$ cat src/rtl/cfg_pkg.sv
`default_nettype none
// ============================================================================
// Module      : cfg_pkg
// Description : Shared types and constants for the CLB bitstream loader.
// Revision    : 1.0 - initial release
// ============================================================================
package cfg_pkg;

  // 1 is_comb + 12 connection-select + 16 LUT bits
  localparam int CHAIN_LEN_DEFAULT = 29;

  localparam logic [7:0] CRC8_POLY = 8'h07;

  typedef enum logic [2:0] {
    ST_IDLE  = 3'd0,
    ST_LOAD  = 3'd1,
    ST_CHECK = 3'd2,
    ST_DONE  = 3'd3,
    ST_ERR   = 3'd4
  } state_t;

  // One serial CRC-8 step, MSB-first register with the feedback bit folded in.
  function automatic logic [7:0] crc8_step(input logic [7:0] crc, input logic bit_in);
    logic fb;
    fb = crc[7] ^ bit_in;
    return {crc[6:0], 1'b0} ^ (fb ? CRC8_POLY : 8'h00);
  endfunction

endpackage
`default_nettype wire

$ cat src/rtl/bitstream_loader_if.sv
`default_nettype none
// ============================================================================
// Module      : bitstream_loader_if
// Description : Control, byte-stream and scan-chain signals of the loader.
// Revision    : 1.0 - initial release
// ============================================================================
interface bitstream_loader_if;

  logic       start;
  logic       abort;
  logic [7:0] byte_data;
  logic       byte_valid;
  logic       byte_ready;
  logic       scan_en;
  logic       scan_clk_en;
  logic       scan_out;
  logic       busy;
  logic       done;
  logic       err;

  // Host / bitstream source side
  modport master (
    output start, abort, byte_data, byte_valid,
    input  byte_ready, scan_en, scan_clk_en, scan_out, busy, done, err
  );

  // Loader side
  modport slave (
    input  start, abort, byte_data, byte_valid,
    output byte_ready, scan_en, scan_clk_en, scan_out, busy, done, err
  );

endinterface
`default_nettype wire

$ cat src/rtl/crc8_serial.sv
`default_nettype none
// ============================================================================
// Module      : crc8_serial
// Description : Bit-serial CRC-8 (poly 0x07, init 0x00) accumulator.
// Revision    : 1.0 - initial release
// ============================================================================
module crc8_serial
  import cfg_pkg::*;
(
  input  logic       clk,
  input  logic       rst,
  input  logic       clr,
  input  logic       bit_en,
  input  logic       bit_in,
  output logic [7:0] crc
);

  // Clear on a new load, otherwise fold in each qualified bit.
  always_ff @(posedge clk or posedge rst) begin
    if (rst) begin
      crc <= 8'h00;
    end else if (clr) begin
      crc <= 8'h00;
    end else if (bit_en) begin
      crc <= crc8_step(crc, bit_in);
    end
  end

endmodule
`default_nettype wire

$ cat src/rtl/bitstream_loader.sv
`default_nettype none
// ============================================================================
// Module      : bitstream_loader
// Description : Streams a byte-wide bitstream LSB-first into a CLB scan chain,
//               then checks a trailing CRC-8 byte against the shifted bits.
// Revision    : 1.0 - initial release
// ============================================================================
module bitstream_loader
  import cfg_pkg::*;
#(
  parameter int CHAIN_LEN = CHAIN_LEN_DEFAULT,
  parameter int CNT_W     = 5
) (
  input  logic              clk,
  input  logic              rst,
  bitstream_loader_if.slave bus
);

  state_t           state;
  logic [CNT_W-1:0] bit_cnt;     // bits presented so far, including the current one
  logic [7:0]       byte_reg;    // not-yet-presented bits of the current byte, LSB next
  logic [3:0]       rem_cnt;     // bits of current byte still occupying the output stage
  logic             scan_en_q;
  logic             scan_clk_en_q;
  logic             scan_out_q;
  logic             busy_q;
  logic             done_q;
  logic             err_q;
  logic [7:0]       crc;

  logic             chain_full;
  logic             byte_ready;
  logic             accept;
  logic             start_ok;

  assign chain_full = (bit_cnt == CNT_W'(CHAIN_LEN));

  // A new byte may land while the last bit of the previous one is on the
  // output, which keeps shifting gap-free; once the chain is full no more
  // data bytes are taken so the CRC byte is never swallowed by LOAD.
  assign byte_ready = ((state == ST_LOAD) && (rem_cnt <= 4'd1) && !chain_full)
                    || (state == ST_CHECK);
  assign accept     = byte_ready && bus.byte_valid;

  // Abort always beats a simultaneous start.
  assign start_ok   = bus.start && !bus.abort &&
                      ((state == ST_IDLE) || (state == ST_DONE) || (state == ST_ERR));

  crc8_serial u_crc (
    .clk    (clk),
    .rst    (rst),
    .clr    (start_ok),
    .bit_en (scan_clk_en_q),
    .bit_in (scan_out_q),
    .crc    (crc)
  );

  // Load sequencer: state, byte shifter and all registered outputs.
  always_ff @(posedge clk or posedge rst) begin
    if (rst) begin
      state         <= ST_IDLE;
      bit_cnt       <= '0;
      byte_reg      <= 8'h00;
      rem_cnt       <= 4'd0;
      scan_en_q     <= 1'b0;
      scan_clk_en_q <= 1'b0;
      scan_out_q    <= 1'b0;
      busy_q        <= 1'b0;
      done_q        <= 1'b0;
      err_q         <= 1'b0;
    end else begin
      scan_clk_en_q <= 1'b0;
      scan_out_q    <= 1'b0;
      case (state)
        ST_IDLE, ST_DONE, ST_ERR: begin
          if (start_ok) begin
            state     <= ST_LOAD;
            bit_cnt   <= '0;
            byte_reg  <= 8'h00;
            rem_cnt   <= 4'd0;
            scan_en_q <= 1'b1;
            busy_q    <= 1'b1;
            done_q    <= 1'b0;
            err_q     <= 1'b0;
          end
        end
        ST_LOAD: begin
          if (bus.abort) begin
            state     <= ST_IDLE;
            rem_cnt   <= 4'd0;
            byte_reg  <= 8'h00;
            scan_en_q <= 1'b0;
            busy_q    <= 1'b0;
          end else if (chain_full) begin
            // Leftover bits of the last byte are dropped here.
            state     <= ST_CHECK;
            rem_cnt   <= 4'd0;
            byte_reg  <= 8'h00;
            scan_en_q <= 1'b0;
          end else if (accept) begin
            scan_out_q    <= bus.byte_data[0];
            scan_clk_en_q <= 1'b1;
            byte_reg      <= {1'b0, bus.byte_data[7:1]};
            rem_cnt       <= 4'd8;
            bit_cnt       <= bit_cnt + CNT_W'(1);
          end else if (rem_cnt > 4'd1) begin
            scan_out_q    <= byte_reg[0];
            scan_clk_en_q <= 1'b1;
            byte_reg      <= {1'b0, byte_reg[7:1]};
            rem_cnt       <= rem_cnt - 4'd1;
            bit_cnt       <= bit_cnt + CNT_W'(1);
          end else begin
            rem_cnt <= 4'd0;
          end
        end
        ST_CHECK: begin
          if (bus.abort) begin
            state  <= ST_IDLE;
            busy_q <= 1'b0;
          end else if (accept) begin
            busy_q <= 1'b0;
            if (bus.byte_data == crc) begin
              state  <= ST_DONE;
              done_q <= 1'b1;
            end else begin
              state <= ST_ERR;
              err_q <= 1'b1;
            end
          end
        end
        default: begin
          state <= ST_IDLE;
        end
      endcase
    end
  end

  assign bus.byte_ready  = byte_ready;
  assign bus.scan_en     = scan_en_q;
  assign bus.scan_clk_en = scan_clk_en_q;
  assign bus.scan_out    = scan_out_q;
  assign bus.busy        = busy_q;
  assign bus.done        = done_q;
  assign bus.err         = err_q;

endmodule
`default_nettype wire

$ cat src/flat_wrapper.sv
// flat-port wrapper written by rule: the top's interface ports become plain ports
module bitstream_loader_flat import cfg_pkg::*;
#(
  parameter int CHAIN_LEN = CHAIN_LEN_DEFAULT,
  parameter int CNT_W     = 5
)
  (clk, rst, bus_start, bus_abort, bus_byte_data, bus_byte_valid, bus_byte_ready, bus_scan_en, bus_scan_clk_en, bus_scan_out, bus_busy, bus_done, bus_err);
  bitstream_loader_if bus_i ();
  input  logic clk;
  input  logic rst;
  input wire logic [$bits(bus_i.start)-1:0] bus_start;
  input wire logic [$bits(bus_i.abort)-1:0] bus_abort;
  input wire logic [$bits(bus_i.byte_data)-1:0] bus_byte_data;
  input wire logic [$bits(bus_i.byte_valid)-1:0] bus_byte_valid;
  output wire logic [$bits(bus_i.byte_ready)-1:0] bus_byte_ready;
  output wire logic [$bits(bus_i.scan_en)-1:0] bus_scan_en;
  output wire logic [$bits(bus_i.scan_clk_en)-1:0] bus_scan_clk_en;
  output wire logic [$bits(bus_i.scan_out)-1:0] bus_scan_out;
  output wire logic [$bits(bus_i.busy)-1:0] bus_busy;
  output wire logic [$bits(bus_i.done)-1:0] bus_done;
  output wire logic [$bits(bus_i.err)-1:0] bus_err;
  assign bus_i.start = bus_start;
  assign bus_i.abort = bus_abort;
  assign bus_i.byte_data = bus_byte_data;
  assign bus_i.byte_valid = bus_byte_valid;
  assign bus_byte_ready = bus_i.byte_ready;
  assign bus_scan_en = bus_i.scan_en;
  assign bus_scan_clk_en = bus_i.scan_clk_en;
  assign bus_scan_out = bus_i.scan_out;
  assign bus_busy = bus_i.busy;
  assign bus_done = bus_i.done;
  assign bus_err = bus_i.err;
  bitstream_loader #(.CHAIN_LEN(CHAIN_LEN), .CNT_W(CNT_W)) u_core (.clk(clk), .rst(rst), .bus(bus_i));
endmodule
$ cat config.mk
export PLATFORM = asap7
export DESIGN_NAME = bitstream_loader_flat
export DESIGN_NICKNAME = d
export VERILOG_FILES = /design/src/rtl/cfg_pkg.sv /design/src/rtl/bitstream_loader_if.sv /design/src/rtl/crc8_serial.sv /design/src/rtl/bitstream_loader.sv /design/src/flat_wrapper.sv
export SDC_FILE = /design/constraint.sdc
export NUM_CORES = 1
export LEC_CHECK = 0
export BUFFER_PORTS_ARGS = -buffer_cell BUFx3_ASAP7_75t_R
export CAP_MARGIN = 10
export CORE_UTILIZATION = 50
export CORNER = BC
export DETAILED_ROUTE_END_ITERATION = 8
export PLACE_DENSITY_LB_ADDON = 0.3
export REMOVE_ABC_BUFFERS = 1
export SYNTH_ARGS = -nofsm -noshare
export SYNTH_HDL_FRONTEND = slang
export SYNTH_SLANG_ARGS = --single-unit
export TNS_END_PERCENT = 1
$ cat constraint.sdc
# times in ps, capacitances in fF
create_clock -name clk -period 210 [get_ports clk]
set_input_delay 42 -clock clk [delete_from_list [all_inputs] [get_ports clk]]
set_output_delay 42 -clock clk [all_outputs]
set_load 0.5 [all_outputs]
* Word level (Yosys, flattened, before mapping) *
Cells that the tools add are included.

storage, ports and cells
  flip-flop bits (word level) = 34
  word-level logic and storage cells = 114
  input bits = 13
  output and inout port bits = 7

cells by class
  bitwise gates (word level) = 2
  order comparisons = 2
  equal/unequal tests = 18
  muxes and demuxes = 55
  reduce and logical (&&, ||, !) cells = 24
  add/sub/neg operators = 2

operators by type and width
  operator                                                                          count
  8-bit two-way mux                                                                 7
  5-bit two-way mux                                                                 5
  1-bit two-way mux                                                                 23
  3-bit two-way mux                                                                 7
  4-bit two-way mux                                                                 5
  8-bit case mux with 2 select lines                                                1
  5-bit AND reduction                                                               3
  2-bit inequality test (second input constant)                                     6
  5-bit case mux with 2 select lines                                                1
  3-bit by 2-bit inequality test with 1-bit output (second input constant)          3
  3-bit case mux with 3 select lines                                                1
  3-bit AND reduction                                                               3
  8-bit == test                                                                     1
  4-bit case mux with 2 select lines                                                1
  8-bit by 3-bit bitwise XOR with 8-bit output                                      1
  3-bit by 2-bit == test with 1-bit output (second input constant)                  2
  1-bit case mux with 2 select lines                                                3
  2-bit nonzero test                                                                3
  5-bit by 1-bit adder with 5-bit output (second input constant)                    1
  5-bit == test (second input constant)                                             1
  1-bit logical AND                                                                 5
  5-bit by 3-bit inequality test with 1-bit output (second input constant)          1
  4-bit by 1-bit greater-than comparator with 1-bit output (second input constant)  1
  4-bit by 1-bit <= comparator with 1-bit output (second input constant)            1
  other kinds (13)                                                                  17

* Depth between registers and ports, before layout *
Gate-level depths: netlist (run 1).

  depth after elaboration = 9
  depth in mapped cells = 8
  mapped depth without buffers = 6

* Hierarchy *
From an unflattened synthesis (run 1), not the netlist that was laid out.

unflattened totals
  cells, all modules = 225
  area, all modules = 30.633 um2

by module, submodules not included
  module            cells an instance  area an instance (um2)  sequential area each (um2)  instances
  bitstream_loader  181                24.363                  9.477                       1
  crc8_serial       44                 6.269                   3.033                       1

* Worst setup path after synthesis (run 1) *
No wires, ideal clock.

  path kind = flip-flop to flip-flop
  from = register u_core.state[0]
  to = register u_core.byte_reg[5]
  data required time = 195.3 ps
  stages on the path, launching flop included = 9
  arrival = 179.6 ps
  setup time = 14.7 ps
  path buffers = 3
  slack = 15.6 ps
  clock period less this slack = 194.4 ps
  cell sequence = DFFASRHQNx1 -> BUFx4f -> INVx2 -> AND4x1 -> BUFx3 -> AND2x2 -> BUFx2 -> OA21x2 -> AO31x2

between the ends
  longest elaborated chain between the ends = 9
  elaborated cells on any way between the ends = 21
  those cells by class = 6 x eq/ne; 4 x mux; 11 x reduce/logical

RTL lines
  element                                   RTL line                                        source
  start: declaration                        bitstream_loader.sv:19                          state_t state;
  start signal: assignment                  bitstream_loader.sv:61                          state <= ST_IDLE;
  start signal: assignment                  bitstream_loader.sv:77                          state <= ST_LOAD;
  start signal: assignment                  bitstream_loader.sv:89                          state <= ST_IDLE;
  3-bit by 1-bit == test with 1-bit output  bitstream_loader.sv:41, bitstream_loader.sv:74
  1-bit logical AND (2 in a row)            bitstream_loader.sv:41                          assign byte_ready = ((state == ST_LOAD) && (rem_cnt <= 4'd1) && !chain_full)
  1-bit logical OR                          bitstream_loader.sv:42                          || (state == ST_CHECK);
  1-bit logical AND                         bitstream_loader.sv:43                          assign accept = byte_ready && bus.byte_valid;
  8-bit two-way mux                         bitstream_loader.sv:100                         end else if (accept) begin
  8-bit two-way mux                         bitstream_loader.sv:94                          end else if (chain_full) begin
  8-bit two-way mux                         bitstream_loader.sv:88                          if (bus.abort) begin
  8-bit case mux with 2 select lines        bitstream_loader.sv:74                          case (state)
  end signal: assignment                    bitstream_loader.sv:103                         byte_reg <= {1'b0, bus.byte_data[7:1]};
  end signal: assignment                    bitstream_loader.sv:109                         byte_reg <= {1'b0, byte_reg[7:1]};
  end: declaration                          bitstream_loader.sv:21                          logic [7:0] byte_reg;

Parallel ways exist; a longest one is shown, timed or not.
A chain may end at the register's enable or synchronous reset.

* Final worst setup path (run 1) *
  from = register u_core.rem_cnt[2]
  to = output port bus_byte_ready

between the ends
  longest elaborated chain between the ends = 4

RTL lines
  element                                         RTL line                 source
  start: declaration                              bitstream_loader.sv:22   logic [3:0] rem_cnt;
  start signal: assignment                        bitstream_loader.sv:110  rem_cnt <= rem_cnt - 4'd1;
  4-bit by 1-bit <= comparator with 1-bit output  bitstream_loader.sv:41
  1-bit logical AND (2 in a row)                  bitstream_loader.sv:41
  1-bit logical OR                                bitstream_loader.sv:42
  end: declaration                                flat_wrapper.sv:15       output wire logic [$bits(bus_i.byte_ready)-1:0] bus_byte_ready;

Every way passes these cells.

==> reports/summary.txt, run 1 <==
Status: completed
Arrival @ worst endpoint: 166 ps
Worst Path Required: 168 ps
FF+latch count, synth: 33
Synthesized area: 30.8 um^2
# placed instances: 332
Worst-Margin Slew: 75.3 ps
I/O pins: 20
FILL cells: 314
Placer congestion estimate: 0.553
Clk sink count: 33
TritonCTS clock tree: done
Setup WS post-layout: 2.43 ps
Antenna viol nets, final: 0
P&R area growth vs syn: 23.8%
Share of post-route cells with drive strength above 1: 0.368
First-pass GRT wire length: 990 um
Initial Util: 0.525
Starting DRC count in detailed routing: 63
Combinational Power Share: 0.611
Internal: 0.875 mW
Pre-CTS setup slack: 8.95 ps
Static Leak: 21.1 nW
Synth warn: 1
Hold crit path type: input pin to flop
H-tree Lvls: 2
Synth Area per Inst: 0.140 um^2
Most common cell after layout, fill and taps aside: BUFx3
Minimum clock period after layout: 208 ps
Routed vias/inst: 6.74
# diodes: 0
Final Hold Fails: 0
Clk Latency, worst-skew pair: 39 ps
IO Port Bufs: 19
All-layer global routing usage: 0.0790
Worst vdd ir: 7.87 mV
Largest net degree at the start of global routing: 34
Worst setup SP type: flop
Clock slew at reported path FFs: 25 ps
Clock skew: 3.45 ps
Core Area: 58.8 um^2
Worst Setup End Kind: output port
RSZ-0062 raised after global routing: yes
Max_cap viols: 0
Period utilization: 0.988
CTS buffer count: 5
Async SR Flop Fraction: 1.00
HPWL Detailed: 446 um
Vias in the first global route: 2172
Sequential power share: 0.259
Row count: 28
# hold bufs at CTS: 0
Max reg flops: 8
Synth unique cells: 38
Switching pwr: 0.568 mW
Nets: 308
Gr ovfl total: 0
Final Util: 0.650
Switching Fraction: 0.394
# setup viols final: 0
Design Area, Final: 38.2 um^2
Drt pass-1 iters: 4
Horiz. Die Dim: 9.85 um
Dpl cell area: 35.9 um^2
Power density over the cells: 37800 nW/um^2
Hold_sp: bus_abort
DR WL/cell: 1.74 um
Slew headroom: 0.765
Critical setup path kind: flop to output port
Most frequent cells in the layout: 44 x BUFx3, 33 x DFFASRHQNx1, 33 x TIEHIx1, 28 x INVx1, 18 x NAND2x1
Worst Setup SP: u_core.rem_cnt[2]$_DFFE_PP0P_
Fmax: 4820 MHz
Top_reg_cell synth: DFFASRHQNx1
CP max FO: 4
Vias: 2374
Seq/Total Area, Yosys: 0.406
CTS root buf: BUFx2
Synth Instances: 221
R2r startpoint: u_core.state[2]$_DFFE_PP0P_
Full die area: 97.1 um^2
Final cell count without fillers: 352
Die height: 9.85 um
Pwr Total: 1.44 mW
Clk pwr share: 0.130
DRC violations left: 0
CTS Buffer Depth: 2
Final Max Slew Viols: 0
Routed wire length: 613 um
==> stage by stage <==
step	setup TNS [ps]	hold WS, ps
6_report	0	19.1
5_1_grt	-1.87	17.4
4_1_cts	0	18.7
3_5_place_dp	0	38.5
3_3_place_gp	0	38.1
2_1_floorplan	-1.39	37.1
==> what timing repair did <==
| item | in CTS | in global routing |
|---|---|---|
| setup buffers | 8 | 4 |
| gates resized for setup | 4 | 2 |
| pin swaps | 1 | 2 |
| endpoints found under the setup margin | 1 | 1 |
==> kinds of logic after synthesis <==
family | count (synthesis) | share of synthesized area
AOI/OAI and AO/OA | 59 | 0.222
xor gates and xnor gates | 11 | 0.0572
and+or+nand+nor | 73 | 0.229
DFF | 33 | 0.406
buffers and inverters | 44 | 0.0842
other | 1 | 0.00142
==> power by group through the flow <==
stage	registers (mW)	logic [mW]	clock network (mW)
floorplan	0.400	0.598	0
global placement	0.389	0.762	0
detailed placement	0.392	0.769	0
CTS	0.371	0.844	0.188
global route	0.378	0.913	0.195
finish	0.373	0.882	0.188
==> critical path, cell delays in order (launching register included) <==
cell         delay, ps
DFFASRHQNx1         49
AND3x4              24
AND4x1              23
AO21x2              17
BUFx3               13
==> path summary, 6_finish.rpt <==
path                       cells after the start  slack, ps                               to
setup / recovery                               4          2                   bus_byte_ready
max in group asynchronous                      3        166  u_core.u_crc.crc[7]$_DFFE_PP0P_
hold reg to reg                                1         39      u_core.bus.busy$_DFFE_PP0P_
min in group asynchronous                      3         24      u_core.bus.done$_DFFE_PP0P_
setup reg to reg                               5          6   u_core.byte_reg[6]$_DFFE_PP0P_
hold / removal                                 3         19      u_core.bus.done$_DFFE_PP0P_
==> routing by layer <==
metal / vias to the layer above / GRT usage / wire, um
M7: - / 0 / 0
M6: 0 / 0 / 0
M5: 0 / 0.0269 / 23
M4: 27 / 0.0208 / 62
M3: 164 / 0.163 / 315
M2: 1293 / 0.173 / 211
M1: 890 / - / -
==> layout make-up <==
| cell class | instances | area [um^2] | area share |
|---|---|---|---|
| Clock inverter | 1 | 0.0875 | 0.00229 |
| Inverter | 32 | 1.47 | 0.0386 |
| Clock buffer | 7 | 0.831 | 0.0218 |
| Tap cell | 56 | 1.63 | 0.0428 |
| Tie cell | 33 | 1.44 | 0.0378 |
| Timing Repair Buffer | 47 | 4.29 | 0.112 |
| Sequential cell | 33 | 12.5 | 0.328 |
| Multi-Input combinational cell | 143 | 15.9 | 0.417 |
==> Yosys cell counts, types with 2 or more instances <==
cell / number / area share
OR3x1: 4 / 0.011
OR2x2: 2 / 0.0057
OR5x1: 2 / 0.0076
OA21x2: 5 / 0.017
OR3x2: 2 / 0.0066
NAND3x1: 3 / 0.016
NOR2x1: 10 / 0.028
AND2x2: 8 / 0.023
BUFx2: 5 / 0.012
AO32x1: 15 / 0.057
AOI21x1: 3 / 0.011
DFFASRHQNx1: 33 / 0.41
OAI21x1: 5 / 0.019
INVx1: 28 / 0.040
OR4x1: 2 / 0.0066
NAND2x1: 18 / 0.051
XNOR2x2: 10 / 0.052
AND4x2: 5 / 0.019
AO22x1: 3 / 0.013
OA211x2: 9 / 0.034
BUFx6f: 2 / 0.0095
INVx2: 4 / 0.0076
AND5x1: 2 / 0.0076
AND3x1: 9 / 0.026
AO31x2: 2 / 0.015
BUFx3: 3 / 0.0085
AO21x1: 13 / 0.037
AND4x1: 4 / 0.013
(Power assumes the default switching activity.)
==> run 2, diff against run 1 <==
--- a/config.mk
+++ b/config.mk
@@ -7,7 +7,7 @@
 export LEC_CHECK = 0
 export BUFFER_PORTS_ARGS = -buffer_cell BUFx3_ASAP7_75t_R
 export CAP_MARGIN = 10
-export CORE_UTILIZATION = 50
+export CORE_UTILIZATION = 60
 export CORNER = BC
 export DETAILED_ROUTE_END_ITERATION = 8
 export PLACE_DENSITY_LB_ADDON = 0.3
==> reports/summary.txt, run 2 (synthesis results as in run 1) <==
Die height: 9.17 um
# setup viols final: 1
Largest net degree at the start of global routing: 19
Vias in the first global route: 2126
Flop-to-flop setup slack: 9 ps
R2r worst-path depth: 6
Worst Path Required: 168 ps
# placed instances: 330
TritonCTS clock tree: done
Routed vias/inst: 6.64
Fmax: 4730 MHz
Hold slack: 19.5 ps
IO Port Bufs: 19
Worst Setup End Kind: output port
Horiz. Die Dim: 9.17 um
Routed length on M4: 70 um
Initial Util: 0.616
Setup WS post-layout: -1.50 ps
Routed wire length: 567 um
Drt pass-1 iters: 4
Hold depth: 3
CP max FO: 4
HPWL Detailed: 433 um
Gr ovfl total: 0
Nets: 306
Critical setup path kind: flop to output port
# diodes: 0
Failing checks: negative setup slack
RSZ-0062 raised after global routing: yes
DR WL/cell: 1.64 um
All-layer global routing usage: 0.0841
CP peak stage delay: 52 ps
H-tree Lvls: 2
CP cell instances: AND3x4 -> AND4x1 -> AO21x2 -> BUFx3
Dpl cell area: 36.0 um^2
I/O pins: 20
Worst setup SP type: flop
M2 global-route usage: 0.193
First-pass GRT wire length: 929 um
Minimum clock period after layout: 212 ps
Slowest cell on crit path: DFFASRHQNx1
Status: finished with violations
Worst vdd ir: 8.62 mV
Clock slew at reported path FFs: 24 ps
Capturing point of the worst reg2reg path: u_core.state[2]$_DFFE_PP0P_
Arrival @ worst endpoint: 170 ps
Vias: 2296
CTS Buffer Depth: 2
Starting DRC count in detailed routing: 35
M2 Wirelength: 197 um
Final Util: 0.754
Worst-Margin Slew: 104 ps
Core Area: 50.0 um^2
M4 Track Usage GR: 0.0307
Design Area, Final: 37.7 um^2
Placer congestion estimate: 0.567
Storage element area: 12.5 um^2
P&R area growth vs syn: 22.4%
Period utilization: 1.01
Clk sink count: 33
Clock skew: 3.39 ps
Max reg flops: 8
Full die area: 84.1 um^2
Endpoint, Worst Hold: u_core.bus.done$_DFFE_PP0P_
Area of the multi-input gates: 15.8 um^2
Share of post-route cells with drive strength above 1: 0.367
Power density over the cells: 37700 nW/um^2
Row count: 26
Static Leak: 20.3 nW
CTS root buf: BUFx2
Max_cap viols: 0
Hold_sp: bus_abort
Pre-CTS setup slack: 1.62 ps
Fin Setup TNS: -1.50 ps
R2r startpoint: u_core.bit_cnt[2]$_DFFE_PP0P_
Final Hold Fails: 0
Slew headroom: 0.674
FILL cells: 263
M3 Track Usage GR: 0.163
Pwr Total: 1.42 mW
Clk Latency, worst-skew pair: 38 ps
Gr busiest metal: M2
DRC violations left: 0
Most common cell after layout, fill and taps aside: BUFx3
M3 routed WL: 280 um
Most frequent cells in the layout: 43 x BUFx3, 33 x DFFASRHQNx1, 33 x TIEHIx1, 28 x INVx1, 18 x NAND2x1
Final cell count without fillers: 346
Hold crit path type: input pin to flop
Antenna viol nets, final: 0
Final Max Slew Viols: 0
CTS buffer count: 5
# hold bufs at CTS: 0
-- run 2: timing repair --
action,4_1_cts,5_1_grt
gates cloned,0,0
endpoints found under the setup margin,1,3
pin swaps,4,1
resized for setup,3,1
setup buffers,3,5
-- run 2: final cells by class --
class / count / area share
Tap cell: 52 / 0.0402
Multi-Input combinational cell: 143 / 0.420
Tie cell: 33 / 0.0383
Timing Repair Buffer: 45 / 0.107
Clock inverter: 1 / 0.00232
Inverter: 32 / 0.0386
Sequential cell: 33 / 0.332
Clock buffer: 7 / 0.0220
-- run 2: layer usage --
layer | vias up | share of wire
M1 | 886 | -
M2 | 1225 | 0.35
M3 | 165 | 0.49
M7 | - | 0
M5 | 0 | 0.034
M4 | 20 | 0.12
M6 | 0 | 0
-- run 2: worst max-delay path by stage --
stage | start | end | slack, ps | cells after the start
after global routing | u_core.rem_cnt[1]$_DFFE_PP0P_ | bus_byte_ready | -7 | 4
after detailed placement | bus_abort | u_core.state[1]$_DFFE_PP0P_ | 2 | 6
after CTS | u_core.rem_cnt[1]$_DFFE_PP0P_ | bus_byte_ready | -1 | 4
final | u_core.rem_cnt[1]$_DFFE_PP0P_ | bus_byte_ready | -2 | 4
after floorplan | u_core.state[0]$_DFFE_PP0P_ | u_core.byte_reg[6]$_DFFE_PP0P_ | -1 | 5
after global placement | bus_abort | u_core.state[1]$_DFFE_PP0P_ | 4 | 6
-- run 2: report_power, final --
group / total [mW] / internal (mW) / switching [mW] / leakage [nW]
clock: 0.185 / 0.0992 / 0.0853 / 0.739
combinational: 0.861 / 0.463 / 0.398 / 16.1
sequential: 0.379 / 0.303 / 0.0756 / 3.49
-- run 2: worst max-delay path: cells and delay by family (launching register included) --
kind                   cells  cell delay [ps]
AND/OR/NAND/NOR            2               48
flip-flops                 1               52
AO/OA/AOI/OAI              1               18
buffers and inverters      1               13
==> run 3, diff against run 2 <==
--- a/config.mk
+++ b/config.mk
@@ -11,7 +11,6 @@
 export CORNER = BC
 export DETAILED_ROUTE_END_ITERATION = 8
 export PLACE_DENSITY_LB_ADDON = 0.3
-export REMOVE_ABC_BUFFERS = 1
 export SYNTH_ARGS = -nofsm -noshare
 export SYNTH_HDL_FRONTEND = slang
 export SYNTH_SLANG_ARGS = --single-unit
==> reports/summary.txt, run 3 (synthesis results as in run 1) <==
IO Port Bufs: 19
Most frequent cells in the layout: 48 x BUFx3, 33 x DFFASRHQNx1, 33 x TIEHIx1, 28 x INVx1, 18 x NAND2x1
Final cell count without fillers: 349
Most frequent CP cell: BUFx3
Worst path top cell family by delay: flip-flops
Hold depth: 3
Clock slew at reported path FFs: 23 ps
Routed wire length: 599 um
Initial Util: 0.616
Final Util: 0.754
All-layer global routing usage: 0.0892
Period utilization: 1.01
Placer congestion estimate: 0.563
Slew headroom: 0.741
Minimum clock period after layout: 212 ps
Full die area: 84.1 um^2
CTS Buffer Depth: 2
Design Area, Final: 37.7 um^2
Buf/Inv on CP: 2
CTS root buf: BUFx2
Failing checks: negative setup slack
Worst Setup End Kind: output port
Gr ovfl total: 0
Fin Setup TNS: -2.02 ps
Worst setup SP type: flop
Hold_sp: bus_abort
Power density over the cells: 37000 nW/um^2
P&R area growth vs syn: 22.4%
Vias in the first global route: 2103
Nets: 309
Fmax: 4720 MHz
I/O pins: 20
Setup WS post-layout: -2.02 ps
H-tree Lvls: 2
Largest net degree at the start of global routing: 34
Routed vias/inst: 6.77
Slowest cell on crit path: DFFASRHQNx1
RSZ-0062 raised after global routing: yes
CTS buffer count: 5
Die height: 9.17 um
Vias: 2363
# diodes: 0
Core Area: 50.0 um^2
Starting DRC count in detailed routing: 41
Clk sink count: 33
Arrival @ worst endpoint: 170 ps
Pwr Total: 1.40 mW
R2r startpoint: u_core.state[0]$_DFFE_PP0P_
TritonCTS clock tree: done
Flop-to-flop setup slack: 5 ps
Capturing point of the worst reg2reg path: u_core.byte_reg[2]$_DFFE_PP0P_
Endpoint, Worst Hold: u_core.bus.done$_DFFE_PP0P_
Worst Path Required: 168 ps
Antenna viol nets, final: 0
Worst-Margin Slew: 82.9 ps
# placed instances: 331
CP max FO: 4
Horiz. Die Dim: 9.17 um
Dpl cell area: 35.9 um^2
First-pass GRT wire length: 970 um
HPWL Detailed: 433 um
Worst vdd ir: 7.87 mV
Critical setup path kind: flop to output port
Final Max Slew Viols: 0
Max reg flops: 8
Max_cap viols: 0
Final Hold Fails: 0
Share of post-route cells with drive strength above 1: 0.370
# hold bufs at CTS: 0
Row count: 26
Static Leak: 20.3 nW
Clock skew: 2.98 ps
Status: finished with violations
DR WL/cell: 1.72 um
R2r worst-path depth: 7
Clk Latency, worst-skew pair: 38 ps
Drt pass-1 iters: 3
CP peak stage delay: 55 ps
CP cell instances: BUFx3 -> AND3x4 -> AO21x2 -> BUFx3
# setup viols final: 1
Hold crit path type: input pin to flop
Most common cell after layout, fill and taps aside: BUFx3
DRC violations left: 0
==> run 3: cell count changes in the layout (fill, tap and decap cells not counted) <==
cell    before  now
BUFx3       43   48
BUFx12       2    0
BUFx6f       2    0
AND3x2       1    0
AND3x4       1    2
AND4x1       3    4
AND4x2       6    5
BUFx2        5    6
BUFx8        0    1
INVx3        0    1
INVx4        1    0
==> run 3: worst max path at each step <==
| stage | slack, ps | cells after the start | startpoint | to |
|---|---|---|---|---|
| 5_1_grt | -8 | 4 | u_core.bit_cnt[1]$_DFFE_PP0P_ | bus_byte_ready |
| 6_report | -2 | 4 | u_core.state[0]$_DFFE_PP0P_ | bus_byte_ready |
| 3_3_place_gp | 12 | 4 | u_core.state[1]$_DFFE_PP0P_ | bus_byte_ready |
| 2_1_floorplan | 16 | 8 | u_core.state[0]$_DFFE_PP0P_ | u_core.byte_reg[5]$_DFFE_PP0P_ |
| 3_5_place_dp | 7 | 5 | u_core.state[0]$_DFFE_PP0P_ | u_core.state[1]$_DFFE_PP0P_ |
| 4_1_cts | -5 | 3 | u_core.bit_cnt[2]$_DFFE_PP0P_ | bus_byte_ready |
==> run 3: timing repair <==
action | 4_1_cts | 5_1_grt
setup buffers | 6 | 4
gates cloned | 0 | 0
pin swaps | 2 | 3
resized for setup | 2 | 2
setup endpoints to repair | 1 | 6
==> run 3: metrics by stage <==
step,hold slack [ps],setup WS (ps)
after floorplan,37.1,15.6
after global placement,38.2,11.7
after detailed placement,38.3,6.97
after CTS,20.2,-5.23
after global routing,19.0,-7.62
final,20.3,-2.02
==> run 3: worst min-delay path: cells and delay by family <==
kind | cells | cell delay [ps]
buffers and inverters | 1 | 11
and+or+nand+nor | 1 | 12
AOI/OAI and AO/OA | 1 | 7
==> run 3: final cells by class <==
| cell class | count | area [um^2] |
|---|---|---|
| Inverter | 32 | 1.46 |
| Clock buffer | 7 | 0.612 |
| Sequential cell | 33 | 12.5 |
| Timing Repair Buffer | 48 | 4.20 |
| Tap cell | 52 | 1.52 |
| Tie cell | 33 | 1.44 |
| Clock inverter | 1 | 0.0729 |
| Fill cell | 251 | 12.3 |
| Multi-Input combinational cell | 143 | 15.9 |
==> run 3: where the power goes <==
group	leakage [nW]	switching (mW)	internal, mW
Clock	0.462	0.0817	0.0620
Combinational	16.3	0.407	0.469
Sequential	3.49	0.0736	0.303
Total	20.3	0.563	0.834
==> run 3: routing by layer <==
metal  share of wire  wire (um)  vias to the layer above  track usage
M1                 -          -                      892            -
M2              0.36        213                     1289        0.210
M3              0.50        297                      167        0.175
M4              0.12         71                       15       0.0230
M5             0.025         15                        0       0.0260
M6                 0          0                        0            0
M7                 0          0                        -            0
